--- config.mk ---
export PLATFORM = asap7
export DESIGN_NAME = sevenseg_scan
export DESIGN_NICKNAME = d
export VERILOG_FILES = /design/src/rtl/sevenseg_pkg.sv /design/src/rtl/hex_to_7seg.sv /design/src/rtl/sevenseg_scan.sv
export SDC_FILE = /design/constraint.sdc
export NUM_CORES = 1
export LEC_CHECK = 0
export BUFFER_PORTS_ARGS = -buffer_cell BUFx2_ASAP7_75t_R
export CORE_MARGIN = 0.5
export CORE_UTILIZATION = 38
export CORNER = BC
export DETAILED_ROUTE_END_ITERATION = 10
export SETUP_SLACK_MARGIN = 50.0
export SLEW_MARGIN = 25
export SYNTH_ARGS = -nofsm -noshare
export SYNTH_HDL_FRONTEND = slang
export SYNTH_HIERARCHICAL = 1
export SYNTH_MINIMUM_KEEP_SIZE = 0
export SYNTH_SLANG_ARGS = --single-unit
--- constraint.sdc ---
# times in ps, capacitances in fF
create_clock -name clk -period 340 [get_ports clk]
set_input_delay 34 -clock clk [delete_from_list [all_inputs] [get_ports clk]]
set_output_delay 34 -clock clk [all_outputs]
set_load 1 [all_outputs]
--- src/rtl/sevenseg_pkg.sv ---
// Shared constants and types for the seven-segment display path:
// active-low glyph table, blanking constants and the digit index type.
package sevenseg_pkg;

  typedef logic [1:0] digit_idx_t;

  localparam logic [6:0] SEG_OFF = 7'b1111111;
  localparam logic [3:0] AN_OFF  = 4'b1111;

  // Active-low {g,f,e,d,c,b,a} glyphs for hex digits 0..F.
  localparam logic [6:0] GLYPHS [0:15] = '{
    7'b1000000, 7'b1111001, 7'b0100100, 7'b0110000,
    7'b0011001, 7'b0010010, 7'b0000010, 7'b1111000,
    7'b0000000, 7'b0010000, 7'b0001000, 7'b0000011,
    7'b1000110, 7'b0100001, 7'b0000110, 7'b0001110
  };

endpackage

--- src/rtl/hex_to_7seg.sv ---
// Combinational nibble-to-glyph decoder for active-low seven-segment displays.
module hex_to_7seg
  import sevenseg_pkg::*;
(
  input  logic [3:0] nibble_i,
  output logic [6:0] seg_o
);

  assign seg_o = GLYPHS[nibble_i];

endmodule

--- src/rtl/sevenseg_scan.sv ---
// Four-digit multiplexed seven-segment driver: refresh prescaler, digit scan,
// once-per-frame shadow capture and registered anode/segment outputs.
module sevenseg_scan
  import sevenseg_pkg::*;
#(
  parameter int REFRESH_DIV = 100000
) (
  input  logic        clk,
  input  logic        rst,
  input  logic [15:0] value,
  input  logic [3:0]  dp_in,
  input  logic [3:0]  digit_en,
  input  logic        blank_lz,
  output logic [3:0]  an,
  output logic [6:0]  seg,
  output logic        dp,
  output logic        frame_done
);

  localparam int              CNT_W    = $clog2(REFRESH_DIV + 1);
  localparam logic [CNT_W-1:0] CNT_LAST = CNT_W'(REFRESH_DIV - 1);

  logic [CNT_W-1:0] cnt_q, cnt_d;
  digit_idx_t       idx_q, idx_d;
  logic [15:0]      sh_value_q, sh_value_d;
  logic [3:0]       sh_dp_q, sh_dp_d;
  logic [3:0]       sh_en_q, sh_en_d;
  logic             sh_lz_q, sh_lz_d;
  logic             frame_done_q, frame_done_d;
  logic [3:0]       an_q, an_d;
  logic [6:0]       seg_q, seg_d;
  logic             dp_q, dp_d;

  logic             tick_s;
  logic             load_s;
  logic [3:0]       nibble_s;
  logic [6:0]       glyph_s;
  logic [3:0]       nz_s;
  logic             lz_blank_s;
  logic             dark_s;

  assign tick_s = (cnt_q == CNT_LAST);
  assign load_s = tick_s && (idx_q == 2'd3);

  // Prescaler, digit index and frame shadow next-state.
  always_comb begin
    cnt_d        = cnt_q;
    idx_d        = idx_q;
    sh_value_d   = sh_value_q;
    sh_dp_d      = sh_dp_q;
    sh_en_d      = sh_en_q;
    sh_lz_d      = sh_lz_q;
    frame_done_d = load_s;
    if (tick_s) begin
      cnt_d = '0;
      idx_d = idx_q + 2'd1;
    end else begin
      cnt_d = cnt_q + CNT_W'(1);
    end
    if (load_s) begin
      sh_value_d = value;
      sh_dp_d    = dp_in;
      sh_en_d    = digit_en;
      sh_lz_d    = blank_lz;
    end else begin
      sh_value_d = sh_value_q;
    end
  end

  always_comb begin
    nz_s = {|sh_value_q[15:12], |sh_value_q[11:8], |sh_value_q[7:4], |sh_value_q[3:0]};
  end

  // Current nibble and leading-zero blanking; digit 0 always shows.
  always_comb begin
    nibble_s   = 4'h0;
    lz_blank_s = 1'b0;
    case (idx_q)
      2'd0: begin nibble_s = sh_value_q[3:0];   lz_blank_s = 1'b0;                          end
      2'd1: begin nibble_s = sh_value_q[7:4];   lz_blank_s = ~(nz_s[3] | nz_s[2] | nz_s[1]); end
      2'd2: begin nibble_s = sh_value_q[11:8];  lz_blank_s = ~(nz_s[3] | nz_s[2]);           end
      2'd3: begin nibble_s = sh_value_q[15:12]; lz_blank_s = ~nz_s[3];                       end
      default: begin nibble_s = 4'h0;           lz_blank_s = 1'b0;                          end
    endcase
  end

  hex_to_7seg u_hex_to_7seg (
    .nibble_i (nibble_s),
    .seg_o    (glyph_s)
  );

  assign dark_s = ~sh_en_q[idx_q] | (sh_lz_q & lz_blank_s);

  // Next anode/segment/dp drive for the digit currently indexed.
  always_comb begin
    an_d  = AN_OFF;
    seg_d = SEG_OFF;
    dp_d  = 1'b1;
    if (dark_s) begin
      an_d  = AN_OFF;
      seg_d = SEG_OFF;
      dp_d  = 1'b1;
    end else begin
      an_d  = ~(4'b0001 << idx_q);
      seg_d = glyph_s;
      dp_d  = ~sh_dp_q[idx_q];
    end
  end

  // State and output registers; reset forces the display dark at once.
  always_ff @(posedge clk or negedge rst) begin
    if (!rst) begin
      cnt_q        <= '0;
      idx_q        <= 2'd0;
      sh_value_q   <= 16'h0000;
      sh_dp_q      <= 4'b0000;
      sh_en_q      <= 4'b0000;
      sh_lz_q      <= 1'b0;
      frame_done_q <= 1'b0;
      an_q         <= AN_OFF;
      seg_q        <= SEG_OFF;
      dp_q         <= 1'b1;
    end else begin
      cnt_q        <= cnt_d;
      idx_q        <= idx_d;
      sh_value_q   <= sh_value_d;
      sh_dp_q      <= sh_dp_d;
      sh_en_q      <= sh_en_d;
      sh_lz_q      <= sh_lz_d;
      frame_done_q <= frame_done_d;
      an_q         <= an_d;
      seg_q        <= seg_d;
      dp_q         <= dp_d;
    end
  end

  assign an         = an_q;
  assign seg        = seg_q;
  assign dp         = dp_q;
  assign frame_done = frame_done_q;

endmodule

--- asap7_excerpts/config.mk ---
# Excerpt of asap7/config.mk
# A value set with ?= is a default, which the design's own settings replace.
export DONT_USE_CELLS          = *x1p*_ASAP7* *xp*_ASAP7*
export DONT_USE_CELLS          += SDF* ICG*
export IO_PLACER_H             ?= M4
export IO_PLACER_V             ?= M5
export PLACE_DENSITY ?= 0.60
export MIN_ROUTING_LAYER       ?= M2
export MIN_CLK_ROUTING_LAYER   ?= M4
export MAX_ROUTING_LAYER       ?= M7
--- asap7_excerpts/tech.lef ---
# Excerpt of asap7/lef/asap7_tech_1x_201209.lef
LAYER M2
  TYPE ROUTING ;
  DIRECTION HORIZONTAL ;
  WIDTH 0.018 ;
  PITCH 0.045 0.036 ;
END M2
LAYER M3
  TYPE ROUTING ;
  DIRECTION VERTICAL ;
  PITCH 0.036 ;
  WIDTH 0.018 ;
END M3
LAYER M4
  TYPE ROUTING ;
  DIRECTION HORIZONTAL ;
  PITCH 0.048 ;
  WIDTH 0.024 ;
END M4
LAYER M5
  TYPE ROUTING ;
  DIRECTION VERTICAL ;
  PITCH 0.048 ;
  WIDTH 0.024 ;
END M5
LAYER M6
  TYPE ROUTING ;
  DIRECTION HORIZONTAL ;
  PITCH 0.064 ;
  WIDTH 0.032 ;
END M6
LAYER M7
  TYPE ROUTING ;
  DIRECTION VERTICAL ;
  PITCH 0.064 ;
  WIDTH 0.032 ;
  TYPE ROUTING ;
  DIRECTION VERTICAL ;
END M7
# Excerpt of asap7/lef/asap7sc7p5t_28_R_1x_220121a.lef
SITE asap7sc7p5t
  CLASS CORE ;
  SIZE 0.054 BY 0.270 ;
END asap7sc7p5t
--- asap7_excerpts/setRC.tcl ---
# Excerpt of asap7/setRC.tcl
# Resistance in kohm and capacitance in fF, per um of wire. Final timing uses extracted values instead.
set_layer_rc -layer M2 -resistance 4.62311E-02 -capacitance 1.84542E-01
set_layer_rc -layer M3 -resistance 3.63251E-02 -capacitance 1.53955E-01
set_layer_rc -layer M4 -resistance 2.03083E-02 -capacitance 1.89434E-01
set_layer_rc -layer M5 -resistance 1.93005E-02 -capacitance 1.71593E-01
set_layer_rc -layer M6 -resistance 1.18619E-02 -capacitance 1.76146E-01
set_layer_rc -layer M7 -resistance 1.25311E-02 -capacitance 1.47030E-01
set_wire_rc -signal -resistance 3.23151E-02 -capacitance 1.73323E-01
set_wire_rc -clock -resistance 5.13971E-02 -capacitance 1.44549E-01
--- asap7_excerpts/cells.lib ---
/* Excerpt of the cell library that the flow read, with its values unchanged. It holds, for a
   selection of cell families, the type with the most total area after synthesis of run 1. Some
   cells of the worst setup path after synthesis of run 1 are included. Some of that path's arcs
   have their delay table, with only the index points near the path's slews and loads. Of an arc's
   conditions, only those that set its delay on the path are kept. Further tables are examples, with
   their first few index points only. Units and nominal conditions, the same in each file, are given
   once. Everything else is left out. */
/* asap7/lib/NLDM/asap7sc7p5t_AO_RVT_FF_nldm_211120.lib.gz */
library (asap7sc7p5t_AO_RVT_FF_nldm_211120) {
  delay_model : table_lookup;
  capacitive_load_unit (1,ff);
  leakage_power_unit : "1pW";
  time_unit : "1ps";
  voltage_unit : "1V";
  input_threshold_pct_fall : 50;
  input_threshold_pct_rise : 50;
  nom_temperature : 0;
  nom_voltage : 0.77;
  output_threshold_pct_fall : 50;
  output_threshold_pct_rise : 50;
  slew_lower_threshold_pct_fall : 10;
  slew_lower_threshold_pct_rise : 10;
  slew_upper_threshold_pct_fall : 90;
  slew_upper_threshold_pct_rise : 90;
  operating_conditions (PVT_0P77V_0C) {
    process : 1;
    temperature : 0;
    voltage : 0.77;
  }
  lu_table_template (delay_template_7x7_x1) {
    variable_1 : input_net_transition;
    variable_2 : total_output_net_capacitance;
  }
  cell (AO21x1_ASAP7_75t_R) {
    area : 0.08748;
    pin (Y) {
      direction : output;
      function : "(A1 * A2) + (B)";
      max_capacitance : 46.08;
      timing () {
        related_pin : "B";
        timing_sense : positive_unate;
        timing_type : combinational;
        when : "(!A1 * A2)";
        cell_rise (delay_template_7x7_x1) {
          index_1 ("5, 10");
          index_2 ("0.72, 1.44");
          values ( \
            "10.343, 12.4777", \
            "11.8318, 13.9384" \
          );
        }
      }
    }
    pin (A1) {
      direction : input;
      capacitance : 0.620008;
    }
    pin (A2) {
      direction : input;
      capacitance : 0.634173;
    }
    pin (B) {
      direction : input;
      capacitance : 0.634463;
    }
  }
}
/* asap7/lib/NLDM/asap7sc7p5t_INVBUF_RVT_FF_nldm_220122.lib.gz */
library (asap7sc7p5t_INVBUF_RVT_FF_nldm_211120) {
  lu_table_template (delay_template_7x7_x1) {
    variable_1 : input_net_transition;
    variable_2 : total_output_net_capacitance;
  }
  cell (BUFx2_ASAP7_75t_R) {
    area : 0.0729;
    pin (Y) {
      direction : output;
      function : "A";
      max_capacitance : 92.16;
      timing () {
        related_pin : "A";
        timing_sense : positive_unate;
        timing_type : combinational;
        cell_fall (delay_template_7x7_x1) {
          index_1 ("5, 10, 20, 40");
          index_2 ("1.44, 2.88, 5.76, 11.52, 23.04");
          values ( \
            "13.3951, 15.6055, 19.421, 26.363, 39.8217", \
            "15.033, 17.2451, 21.0313, 27.9712, 41.4448", \
            "18.1586, 20.3794, 24.1683, 31.066, 44.5322", \
            "22.9131, 25.2633, 29.1814, 36.1697, 49.6531" \
          );
        }
      }
    }
    pin (A) {
      direction : input;
      capacitance : 0.577042;
    }
  }
  cell (INVx2_ASAP7_75t_R) {
    area : 0.05832;
    pin (Y) {
      direction : output;
      function : "!A";
      max_capacitance : 92.16;
      timing () {
        related_pin : "A";
        timing_sense : negative_unate;
        timing_type : combinational;
        cell_rise (delay_template_7x7_x1) {
          index_1 ("10, 20, 40");
          index_2 ("2.88, 5.76, 11.52");
          values ( \
            "8.52927, 12.3304, 19.9639", \
            "11.2629, 15.8389, 23.4689", \
            "14.9511, 21.1601, 30.3434" \
          );
        }
      }
    }
    pin (A) {
      direction : input;
      capacitance : 1.32045;
    }
  }
}
/* asap7/lib/NLDM/asap7sc7p5t_OA_RVT_FF_nldm_211120.lib.gz */
library (asap7sc7p5t_OA_RVT_FF_nldm_211120) {
  lu_table_template (delay_template_7x7_x1) {
    variable_1 : input_net_transition;
    variable_2 : total_output_net_capacitance;
  }
  cell (OA211x2_ASAP7_75t_R) {
    area : 0.11664;
    pin (Y) {
      direction : output;
      function : "(A1 * B * C) + (A2 * B * C)";
      max_capacitance : 92.16;
      timing () {
        related_pin : "A2";
        timing_sense : positive_unate;
        timing_type : combinational;
        cell_fall (delay_template_7x7_x1) {
          index_1 ("20, 40");
          index_2 ("1.44, 2.88, 5.76");
          values ( \
            "26.6167, 29.4031, 33.9049", \
            "32.2548, 35.0184, 39.5436" \
          );
        }
      }
    }
    pin (A1) {
      direction : input;
      capacitance : 0.541166;
    }
    pin (A2) {
      direction : input;
      capacitance : 0.570419;
    }
    pin (B) {
      direction : input;
      capacitance : 0.437017;
    }
    pin (C) {
      direction : input;
      capacitance : 0.447261;
    }
  }
  cell (OA21x2_ASAP7_75t_R) {
    area : 0.10206;
    leakage_power () {
      value : 118.393;
    }
    pin (Y) {
      direction : output;
      function : "(A1 * B) + (A2 * B)";
      max_capacitance : 92.16;
    }
    pin (A1) {
      direction : input;
      capacitance : 0.618357;
    }
    pin (A2) {
      direction : input;
      capacitance : 0.64849;
    }
    pin (B) {
      direction : input;
      capacitance : 0.636321;
    }
  }
}
/* asap7/lib/NLDM/asap7sc7p5t_SIMPLE_RVT_FF_nldm_211120.lib.gz */
library (asap7sc7p5t_SIMPLE_RVT_FF_nldm_250407) {
  lu_table_template (delay_template_7x7) {
    variable_1 : input_net_transition;
    variable_2 : total_output_net_capacitance;
  }
  cell (AND2x2_ASAP7_75t_R) {
    area : 0.08748;
    pin (Y) {
      direction : output;
      function : "(A * B)";
      max_capacitance : 92.16;
      timing () {
        related_pin : "B";
        timing_sense : positive_unate;
        timing_type : combinational;
        cell_rise (delay_template_7x7) {
          index_1 ("10, 20");
          index_2 ("1.44, 2.88");
          values ( \
            "16.0074, 18.5079", \
            "18.674, 21.1732" \
          );
        }
      }
    }
    pin (A) {
      direction : input;
      capacitance : 0.565527;
    }
    pin (B) {
      direction : input;
      capacitance : 0.577011;
    }
  }
  cell (OR3x1_ASAP7_75t_R) {
    area : 0.08748;
    pin (Y) {
      direction : output;
      function : "(A) + (B) + (C)";
      max_capacitance : 46.08;
      timing () {
        related_pin : "A";
        timing_sense : positive_unate;
        timing_type : combinational;
        cell_rise (delay_template_7x7) {
          index_1 ("5, 10, 20");
          index_2 ("0.72, 1.44");
          values ( \
            "9.98553, 12.0661", \
            "11.3922, 13.4754", \
            "13.3136, 15.4268" \
          );
        }
      }
    }
    pin (A) {
      direction : input;
      capacitance : 0.653695;
    }
    pin (B) {
      direction : input;
      capacitance : 0.613187;
    }
    pin (C) {
      direction : input;
      capacitance : 0.646268;
    }
  }
  cell (OR4x1_ASAP7_75t_R) {
    area : 0.10206;
    cell_leakage_power : 68.2901;
    leakage_power () {
      value : 68.2901;
    }
    pin (Y) {
      direction : output;
      function : "(A) + (B) + (C) + (D)";
      max_capacitance : 46.08;
    }
    pin (A) {
      direction : input;
      capacitance : 0.65693;
    }
    pin (B) {
      direction : input;
      capacitance : 0.613645;
    }
    pin (C) {
      direction : input;
      capacitance : 0.612334;
    }
    pin (D) {
      direction : input;
      capacitance : 0.630443;
    }
  }
}
/* asap7/lib/NLDM/asap7sc7p5t_SEQ_RVT_FF_nldm_220123.lib */
library (asap7sc7p5t_SEQ_RVT_FF_nldm_220123) {
  lu_table_template (delay_template_7x7) {
    variable_1 : input_net_transition;
    variable_2 : total_output_net_capacitance;
  }
  power_lut_template (passive_power_template_7x1) {
    variable_1 : input_transition_time;
  }
  cell (DFFASRHQNx1_ASAP7_75t_R) {
    area : 0.37908;
    leakage_power () {
      value : 190.671;
    }
    pin (QN) {
      direction : output;
      function : "IQN";
      max_capacitance : 46.08;
      timing () {
        related_pin : "CLK";
        timing_sense : non_unate;
        timing_type : rising_edge;
        cell_fall (delay_template_7x7) {
          index_1 ("5, 10, 20");
          index_2 ("0.72, 1.44, 2.88");
          values ( \
            "36.5224, 40.4407, 46.7566", \
            "38.0546, 41.9779, 48.2945", \
            "40.8568, 44.7739, 51.0991" \
          );
        }
      }
    }
    pin (CLK) {
      direction : input;
      capacitance : 0.503152;
      internal_power () {
        when : "(!D * !RESETN * !SETN * !QN)";
        rise_power (passive_power_template_7x1) {
          index_1 ("5, 10, 20");
          values ( \
            "0.3345, 0.32966, 0.324972" \
          );
        }
      }
    }
    pin (D) {
      direction : input;
      capacitance : 0.623429;
    }
    pin (RESETN) {
      direction : input;
      capacitance : 0.802909;
    }
    pin (SETN) {
      direction : input;
      capacitance : 1.16446;
    }
    ff (IQN,IQNN) {
      clear : "!SETN";
      clocked_on : "CLK";
      next_state : "!D";
      preset : "!RESETN";
    }
  }
}
; ---- Cells and area after synthesis of run 1, for the excerpt's cell types
[synth_cells_by_type]
columns = cell, n, total_area_um2
row1 = DFFASRHQNx1, 57, 21.608
row2 = OA21x2, 28, 2.858
row3 = OR4x1, 26, 2.654
row4 = AO21x1, 17, 1.487
row5 = OR3x1, 17, 1.487
row6 = BUFx2, 14, 1.021
row7 = OA211x2, 8, 0.933
row8 = AND2x2, 10, 0.875
row9 = INVx2, 1, 0.058
row10 = types not in the excerpt (26), 137, 11.897
row11 = all cells, 315, 44.877

; ---- Worst setup path after synthesis of run 1, arc by arc
; OpenSTA, ideal clock, no wires.
[synth_path_start]
kind = flip-flop to flip-flop
launch_clk_at_ps = 0.0
[synth_path_arcs]
columns = cell, pins, edge_in_out, input_slew_ps, fanout, load_cap_fF, cell_delay_ps, out_arrival_ps
row1 = DFFASRHQNx1, CLK to QN, rise to fall, 0.0, 1, 0.58, 34.2, 34.2
row2 = BUFx2, A to Y, fall to fall, 13.4, 7, 5.05, 21.2, 55.4
row3 = BUFx2, A to Y, fall to fall, 15.7, 10, 8.85, 26.5, 81.9
row4 = BUFx2, A to Y, fall to fall, 24.8, 10, 7.04, 26.9, 108.8
row5 = OA211x2, A2 to Y, fall to fall, 20.7, 1, 0.63, 25.2, 134.0
row6 = AO21x1, B to Y, fall to fall, 9.4, 7, 6.02, 29.5, 163.5
row7 = INVx2, A to Y, fall to rise, 32.1, 5, 3.35, 14.4, 177.9
row8 = AND2x2, B to Y, rise to rise, 17.6, 4, 2.81, 20.4, 198.3
row9 = AND3x1, C to Y, rise to rise, 12.6, 1, 0.63, 17.8, 216.1
row10 = AO21x1, B to Y, rise to rise, 9.1, 1, 0.65, 11.4, 227.5
row11 = OR3x1, A to Y, rise to rise, 7.6, 1, 0.62, 10.4, 237.9
[synth_path_end]
t_arrival_ps = 237.9
required_time_ps = 325.3
path_slack_ps = 87.4

==> flow_metrics.tcl, run 1 <==
set metrics [dict create \
    yosys-top-cells-count "57 x DFFASRHQNx1, 52 x INVx1, 28 x OA21x2" \
    hp-class "in2async" \
    grt_util_m3_pct 15.0 \
    setup_viol 0 \
    avgSynthCellArea_um2 0.142 \
    yosysTopAreaCellShare_pct 48.1 \
    utilization_pct 45.6 \
    synthTopCellsByArea "DFFASRHQNx1 48%, OA21x2 6.4%, OR4x1 5.9%" \
    port_buffers 39 \
    slew_headroom_pct 55.2 \
    synth_fa_ha_area_share_pct 0.292 \
    top_usage_layer "M2" \
    core_um2 117 \
    r2r-end "seg[6]$_DFF_PN1_" \
    cp_slowest_stage_delay_ps 60 \
    seq_area_um2 21.6 \
    fmax_mhz 3780 \
    multiInputGateArea_um2 18.9 \
    vdd_ir_drop_max_mv 3.20 \
    startpoint_type "flop" \
    insertion_delay_ps 46 \
    avgRoutedWirePerCell_um 1.64 \
    synth.distinct_cells 35 \
    timing.final.ws_setup_ps 75.1 \
    clkTransAtPathRegs_ps 15 \
    status "complete, no violations" \
    skew_ps 3.51 \
    fin_crit_sh_pct 77.9 \
    whs_ps 8.96 \
    die_w_um 11.9 \
    maxCapViolations 0 \
    cp.arrival_ps 297 \
    synth_xor_area_share_pct 4.32 \
    use_m2_pct 16.4 \
    drt_first_iter_violations 129 \
    synth-compound-area-share_pct 14.7 \
    fin_setup_tns_ps 0 \
    worstMarginPinSlew_ps 143 \
    initial_core_util_pct 38.5 \
    place_congestion 0.542 \
    synth_most_common_cell "DFFASRHQNx1" \
    synthFlopType "DFFASRHQNx1" \
    r2r_setup_slack_ps 75 \
    synthCells 315 \
    period_needed_ps 265 \
    cts_setup_buffers 0 \
    ys_ff_latch 57 \
    rsz0062_at_grt "no" \
    cts_sinks 57 \
    n_fill_cell 617 \
    drt_first_pass_iters 2 \
    slew_viol_final 0 \
    critPathMaxFanout 11 \
    finalHoldViolations 0 \
    clockRootBuffer "BUFx4" \
    numCtsBuffers 9 \
    yosys_warnings 33 \
    crit_slowest_cell "DFFASRHQNx1" \
    critical_path_class "reg2reg" \
    final_nets 432 \
    ant_nets 0 \
    power_leakage_nw 29.4 \
    first_global_vias 2885 \
    gr-total-overflow 0 \
    syn2layout_area_growth_pct 18.5 \
    p_per_area_mw_per_mm2 7950 \
    synth_comb_area_leader "simple AND/OR/NAND/NOR gates" \
    synthArstFlopShare_pct 100 \
    cts_resized 0 \
    path_cells "INVx1 > OA211x2 > AO21x1 > INVx1 > AND3x1 > AO21x1 > AO21x1 > OR3x1" \
    clockBufferDepth 2 \
    io_pins 40 \
    num_rows 40 \
    drc 0 \
    die_h_um 11.9 \
    post-place-ws_ps 80.0 \
    grt_max_degree 43 \
    crit_required_ps 372 \
    track_usage_pct 7.40 \
    vias 3046 \
    critPathCaptureType "flop" \
    antennaDiodeCount 0 \
    drive_above_1_share_pct 34.1 \
    m4_usage_pct 2.53 \
    yosys.area.top_type "DFFASRHQNx1" \
    cpMostUsedCell "AO21x1" \
    wl_um 806 \
    dp_hpwl_um 578 \
    synth_area_um2 44.9 \
    htreeDepth 3 \
    synth-seq-area-share_pct 48.1 \
    tritoncts "done" \
    rr_startpoint "idx_q[1]$_DFFE_PN0P_" \
    reg2reg_depth 8 \
    grt_pass1_wl_mm 1.30 \
    synth-simple-area-share_pct 22.8 \
    dieArea_um2 141 \
    viasPerCell 6.22 \
]
[worst max-delay path by stage]
stage	from	endpoint	slack, ps	cells past startpoint
final	idx_q[1]$_DFFE_PN0P_	seg[6]$_DFF_PN1_	75	8
after global routing	idx_q[0]$_DFFE_PN0P_	seg[0]$_DFF_PN1_	66	8
after CTS	idx_q[1]$_DFFE_PN0P_	seg[6]$_DFF_PN1_	77	8
after detailed placement	idx_q[1]$_DFFE_PN0P_	seg[6]$_DFF_PN1_	80	8
after global placement	idx_q[0]$_DFFE_PN0P_	seg[0]$_DFF_PN1_	81	8
after floorplan	idx_q[0]$_DFFE_PN0P_	seg[6]$_DFF_PN1_	87	10
[layout make-up]
type,count,area share [%]
clock buffers,16,3.98
inverters,54,4.61
multi-input cells,182,35.6
flip-flops and latches,57,40.6
well taps,80,4.39
tie cells,57,4.69
repair buffers,44,6.14
[report_power, final]
group          switching (W)  total [W]  internal, W  leakage [nW]
clock network      0.0000918   0.000247     0.000155          1.76
registers                  0   0.000157     0.000157          6.14
logic              0.0000129  0.0000185   0.00000559          21.5
total               0.000105   0.000423     0.000318          29.4
[cell usage in the layout (no fill, tap or decap), types with 7 or more instances in the layout]
master and count:
TIEHIx1 57, AND2x2 10, OR2x2 8, DFFASRHQNx1 57, OA211x2 8, AO21x1 17
NAND2x1 10, INVx1 52, OR3x1 17, BUFx4 9, AND3x1 7, XOR2x2 7
OA21x2 28, BUFx2 42, OR4x1 26
[metal layers]
layer | part of all wire [%] | routed length, um
M2 | 39 | 313
M3 | 51 | 415
M4 | 7.3 | 59
M5 | 2.1 | 17
M6 | 0 | 0
M7 | 0 | 0
[what timing repair did]
item	CTS	global route
endpoints found under the setup margin	0	0
endpoints found under the hold margin	3	0
hold buffers	1	0
[registers in the layout, indices dropped and copies added, names as in the netlist]
signal,cells
sh_dp_q,4
seg,7
sh_en_q,4
idx_q,2
dp,1
sh_lz_q,1
an,4
cnt_q,17
sh_value_q,16
frame_done,1
[kinds of logic after synthesis]
logic type	after synthesis
buffers and inverters	75
AO/OA/AOI/OAI	64
XOR/XNOR	12
adder cells (fa/ha/maj)	1
AND/OR/NAND/NOR	105
flip-flops	57
other	1
[worst max-delay path, delay by kind of cell, from the launching register on]
family / cells / cell delay, ps
AO/OA/AOI/OAI: 4 / 101
flip-flops: 1 / 60
AND/OR/NAND/NOR: 2 / 36
buffers and inverters: 2 / 52
[per-stage QoR]
step	area (um^2)	cells	total power, W
6_report	53.2	490	0.000423
3_3_place_gp	51.0	473	0.000179
5_1_grt	53.2	490	0.000435
3_5_place_dp	51.0	473	0.000180
4_1_cts	53.2	490	0.000426
2_1_floorplan	47.3	371	0.000167
Note: power is estimated with default switching activity, not from simulation.
==> run 2, diff against run 1 <==
clock period = 260 ps   (was 340 ps; I/O delays follow)
==> flow_metrics.tcl, run 2 (synthesis gave the netlist of run 1 again) <==
set metrics [dict create \
    status "complete, no violations" \
    final_nets 458 \
    setup_viol 0 \
    clockBufferDepth 2 \
    largest_reg_flops 17 \
    finalHoldViolations 0 \
    die_w_um 11.9 \
    power_leakage_nw 34.8 \
    cp_slowest_stage_delay_ps 50 \
    place_congestion 0.529 \
    startpoint_type "flop" \
    final_cell_area_um2 56.2 \
    track_usage_pct 7.59 \
    drc 0 \
    antennaDiodeCount 0 \
    grt_pass1_wl_mm 1.35 \
    htreeDepth 3 \
    die_h_um 11.9 \
    wl_um 862 \
    drt_first_pass_iters 4 \
    avgRoutedWirePerCell_um 1.67 \
    first_global_vias 2912 \
    rsz0062_at_grt "yes" \
    num_rows 40 \
    final_cell_mix "57 x DFFASRHQNx1, 57 x TIEHIx1, 49 x INVx1" \
    critPathMaxFanout 8 \
    period_needed_ps 216 \
    path_cells "BUFx6f > NAND2x1 > OA211x2 > AO21x2 > AND2x2 > AO21x1 > AO22x1 > OR3x1" \
    whs_ps 8.73 \
    critical_path_class "reg2reg" \
    dieArea_um2 141 \
    cp.arrival_ps 257 \
    drt_first_iter_violations 76 \
    tritoncts "done" \
    clkTransAtPathRegs_ps 16 \
    core_um2 117 \
    largest-register "cnt_q" \
    drive_above_1_share_pct 40.4 \
    reg2reg_depth 8 \
    slew_viol_final 0 \
    grt_max_degree 33 \
    critPathCaptureType "flop" \
    viasPerCell 6.26 \
    use_m2_pct 18.7 \
    fin_setup_tns_ps 0 \
    p_per_area_mw_per_mm2 9890 \
    utilization_pct 48.2 \
    initial_core_util_pct 38.5 \
    top_usage_layer "M2" \
    syn2layout_area_growth_pct 25.2 \
    cts_sinks 57 \
    worstMarginPinSlew_ps 132 \
    skew_ps 3.41 \
    vias 3230 \
    io_pins 40 \
    maxCapViolations 0 \
    dp_hpwl_um 590 \
    insertion_delay_ps 46 \
    n_fill_cell 611 \
    port_buffers 39 \
    gr-total-overflow 0 \
    vdd_ir_drop_max_mv 4.07 \
    grt_util_m3_pct 14.6 \
    m4_usage_pct 1.98 \
    crit_required_ps 301 \
    clockRootBuffer "BUFx4" \
    numCtsBuffers 9 \
    slew_headroom_pct 58.7 \
    ant_nets 0 \
    crit_slowest_cell "DFFASRHQNx1" \
    hp-class "in2async" \
    place_area_um2 52.0 \
    fin_crit_sh_pct 83.2 \
    fmax_mhz 4620 \
]
-- run 2: worst paths after layout --
| check | from | end | slack, ps |
|---|---|---|---|
| setup / recovery | idx_q[0]$_DFFE_PN0P_ | seg[4]$_DFF_PN1_ | 44 |
| hold / removal | rst | frame_done$_DFF_PN0_ | 9 |
| setup reg to reg | idx_q[0]$_DFFE_PN0P_ | seg[4]$_DFF_PN1_ | 44 |
| hold reg to reg | cnt_q[0]$_DFF_PN0_ | cnt_q[0]$_DFF_PN0_ | 47 |
| max in group asynchronous | rst | sh_dp_q[3]$_DFFE_PN0P_ | 185 |
| min in group clk | dp_in[1] | sh_dp_q[1]$_DFFE_PN0P_ | 11 |
-- run 2: report_power, final --
| part | switching [W] | leakage [nW] | internal [W] |
|---|---|---|---|
| logic | 0.0000172 | 26.9 | 0.00000771 |
| clock network | 0.000131 | 1.77 | 0.000195 |
| registers | 0 | 6.14 | 0.000205 |
| total | 0.000148 | 34.8 | 0.000408 |
-- run 2: what timing repair did --
item,in CTS,in global routing
endpoints found under the setup margin,34,22
cloned,0,2
hold buffers,0,1
gates resized for setup,6,9
hold endpoints to repair,0,1
setup buffers,7,9
pin swaps,2,22
-- run 2: routing by layer --
layer	up-vias	part of all wire, %	wire length [um]
M1	1241	-	-
M2	1801	39	338
M3	159	49	423
M4	29	8.8	76
M5	0	2.6	22
M6	0	0	0
M7	-	0	0
-- run 2: final cells by class --
class,count,area [um^2],share of cell area [%]
Inverter,54,2.49,4.44
Clock buffer,14,1.92,3.42
Tie cell,57,2.49,4.44
Clock inverter,2,0.175,0.311
Tap cell,80,2.33,4.15
Sequential cell,57,21.6,38.4
Timing Repair Buffer,70,6.05,10.8
Multi-Input combinational cell,182,19.1,34.0
-- run 2: critical path: cells and delay by family (launching register included) --
kind / cells / cell delay [ps]
simple gates: 3 / 50
flops: 1 / 50
compound gates: 4 / 90
buf+inv: 1 / 20
-- run 2: stage by stage --
| stage | total power [W] | setup WS (ps) | std cells |
|---|---|---|---|
| after floorplan | 0.000218 | 39.4 | 371 |
| after global placement | 0.000236 | 29.4 | 481 |
| after detailed placement | 0.000236 | 27.5 | 481 |
| after CTS | 0.000559 | 45.0 | 504 |
| after global routing | 0.000570 | 38.1 | 516 |
| final | 0.000556 | 43.6 | 516 |
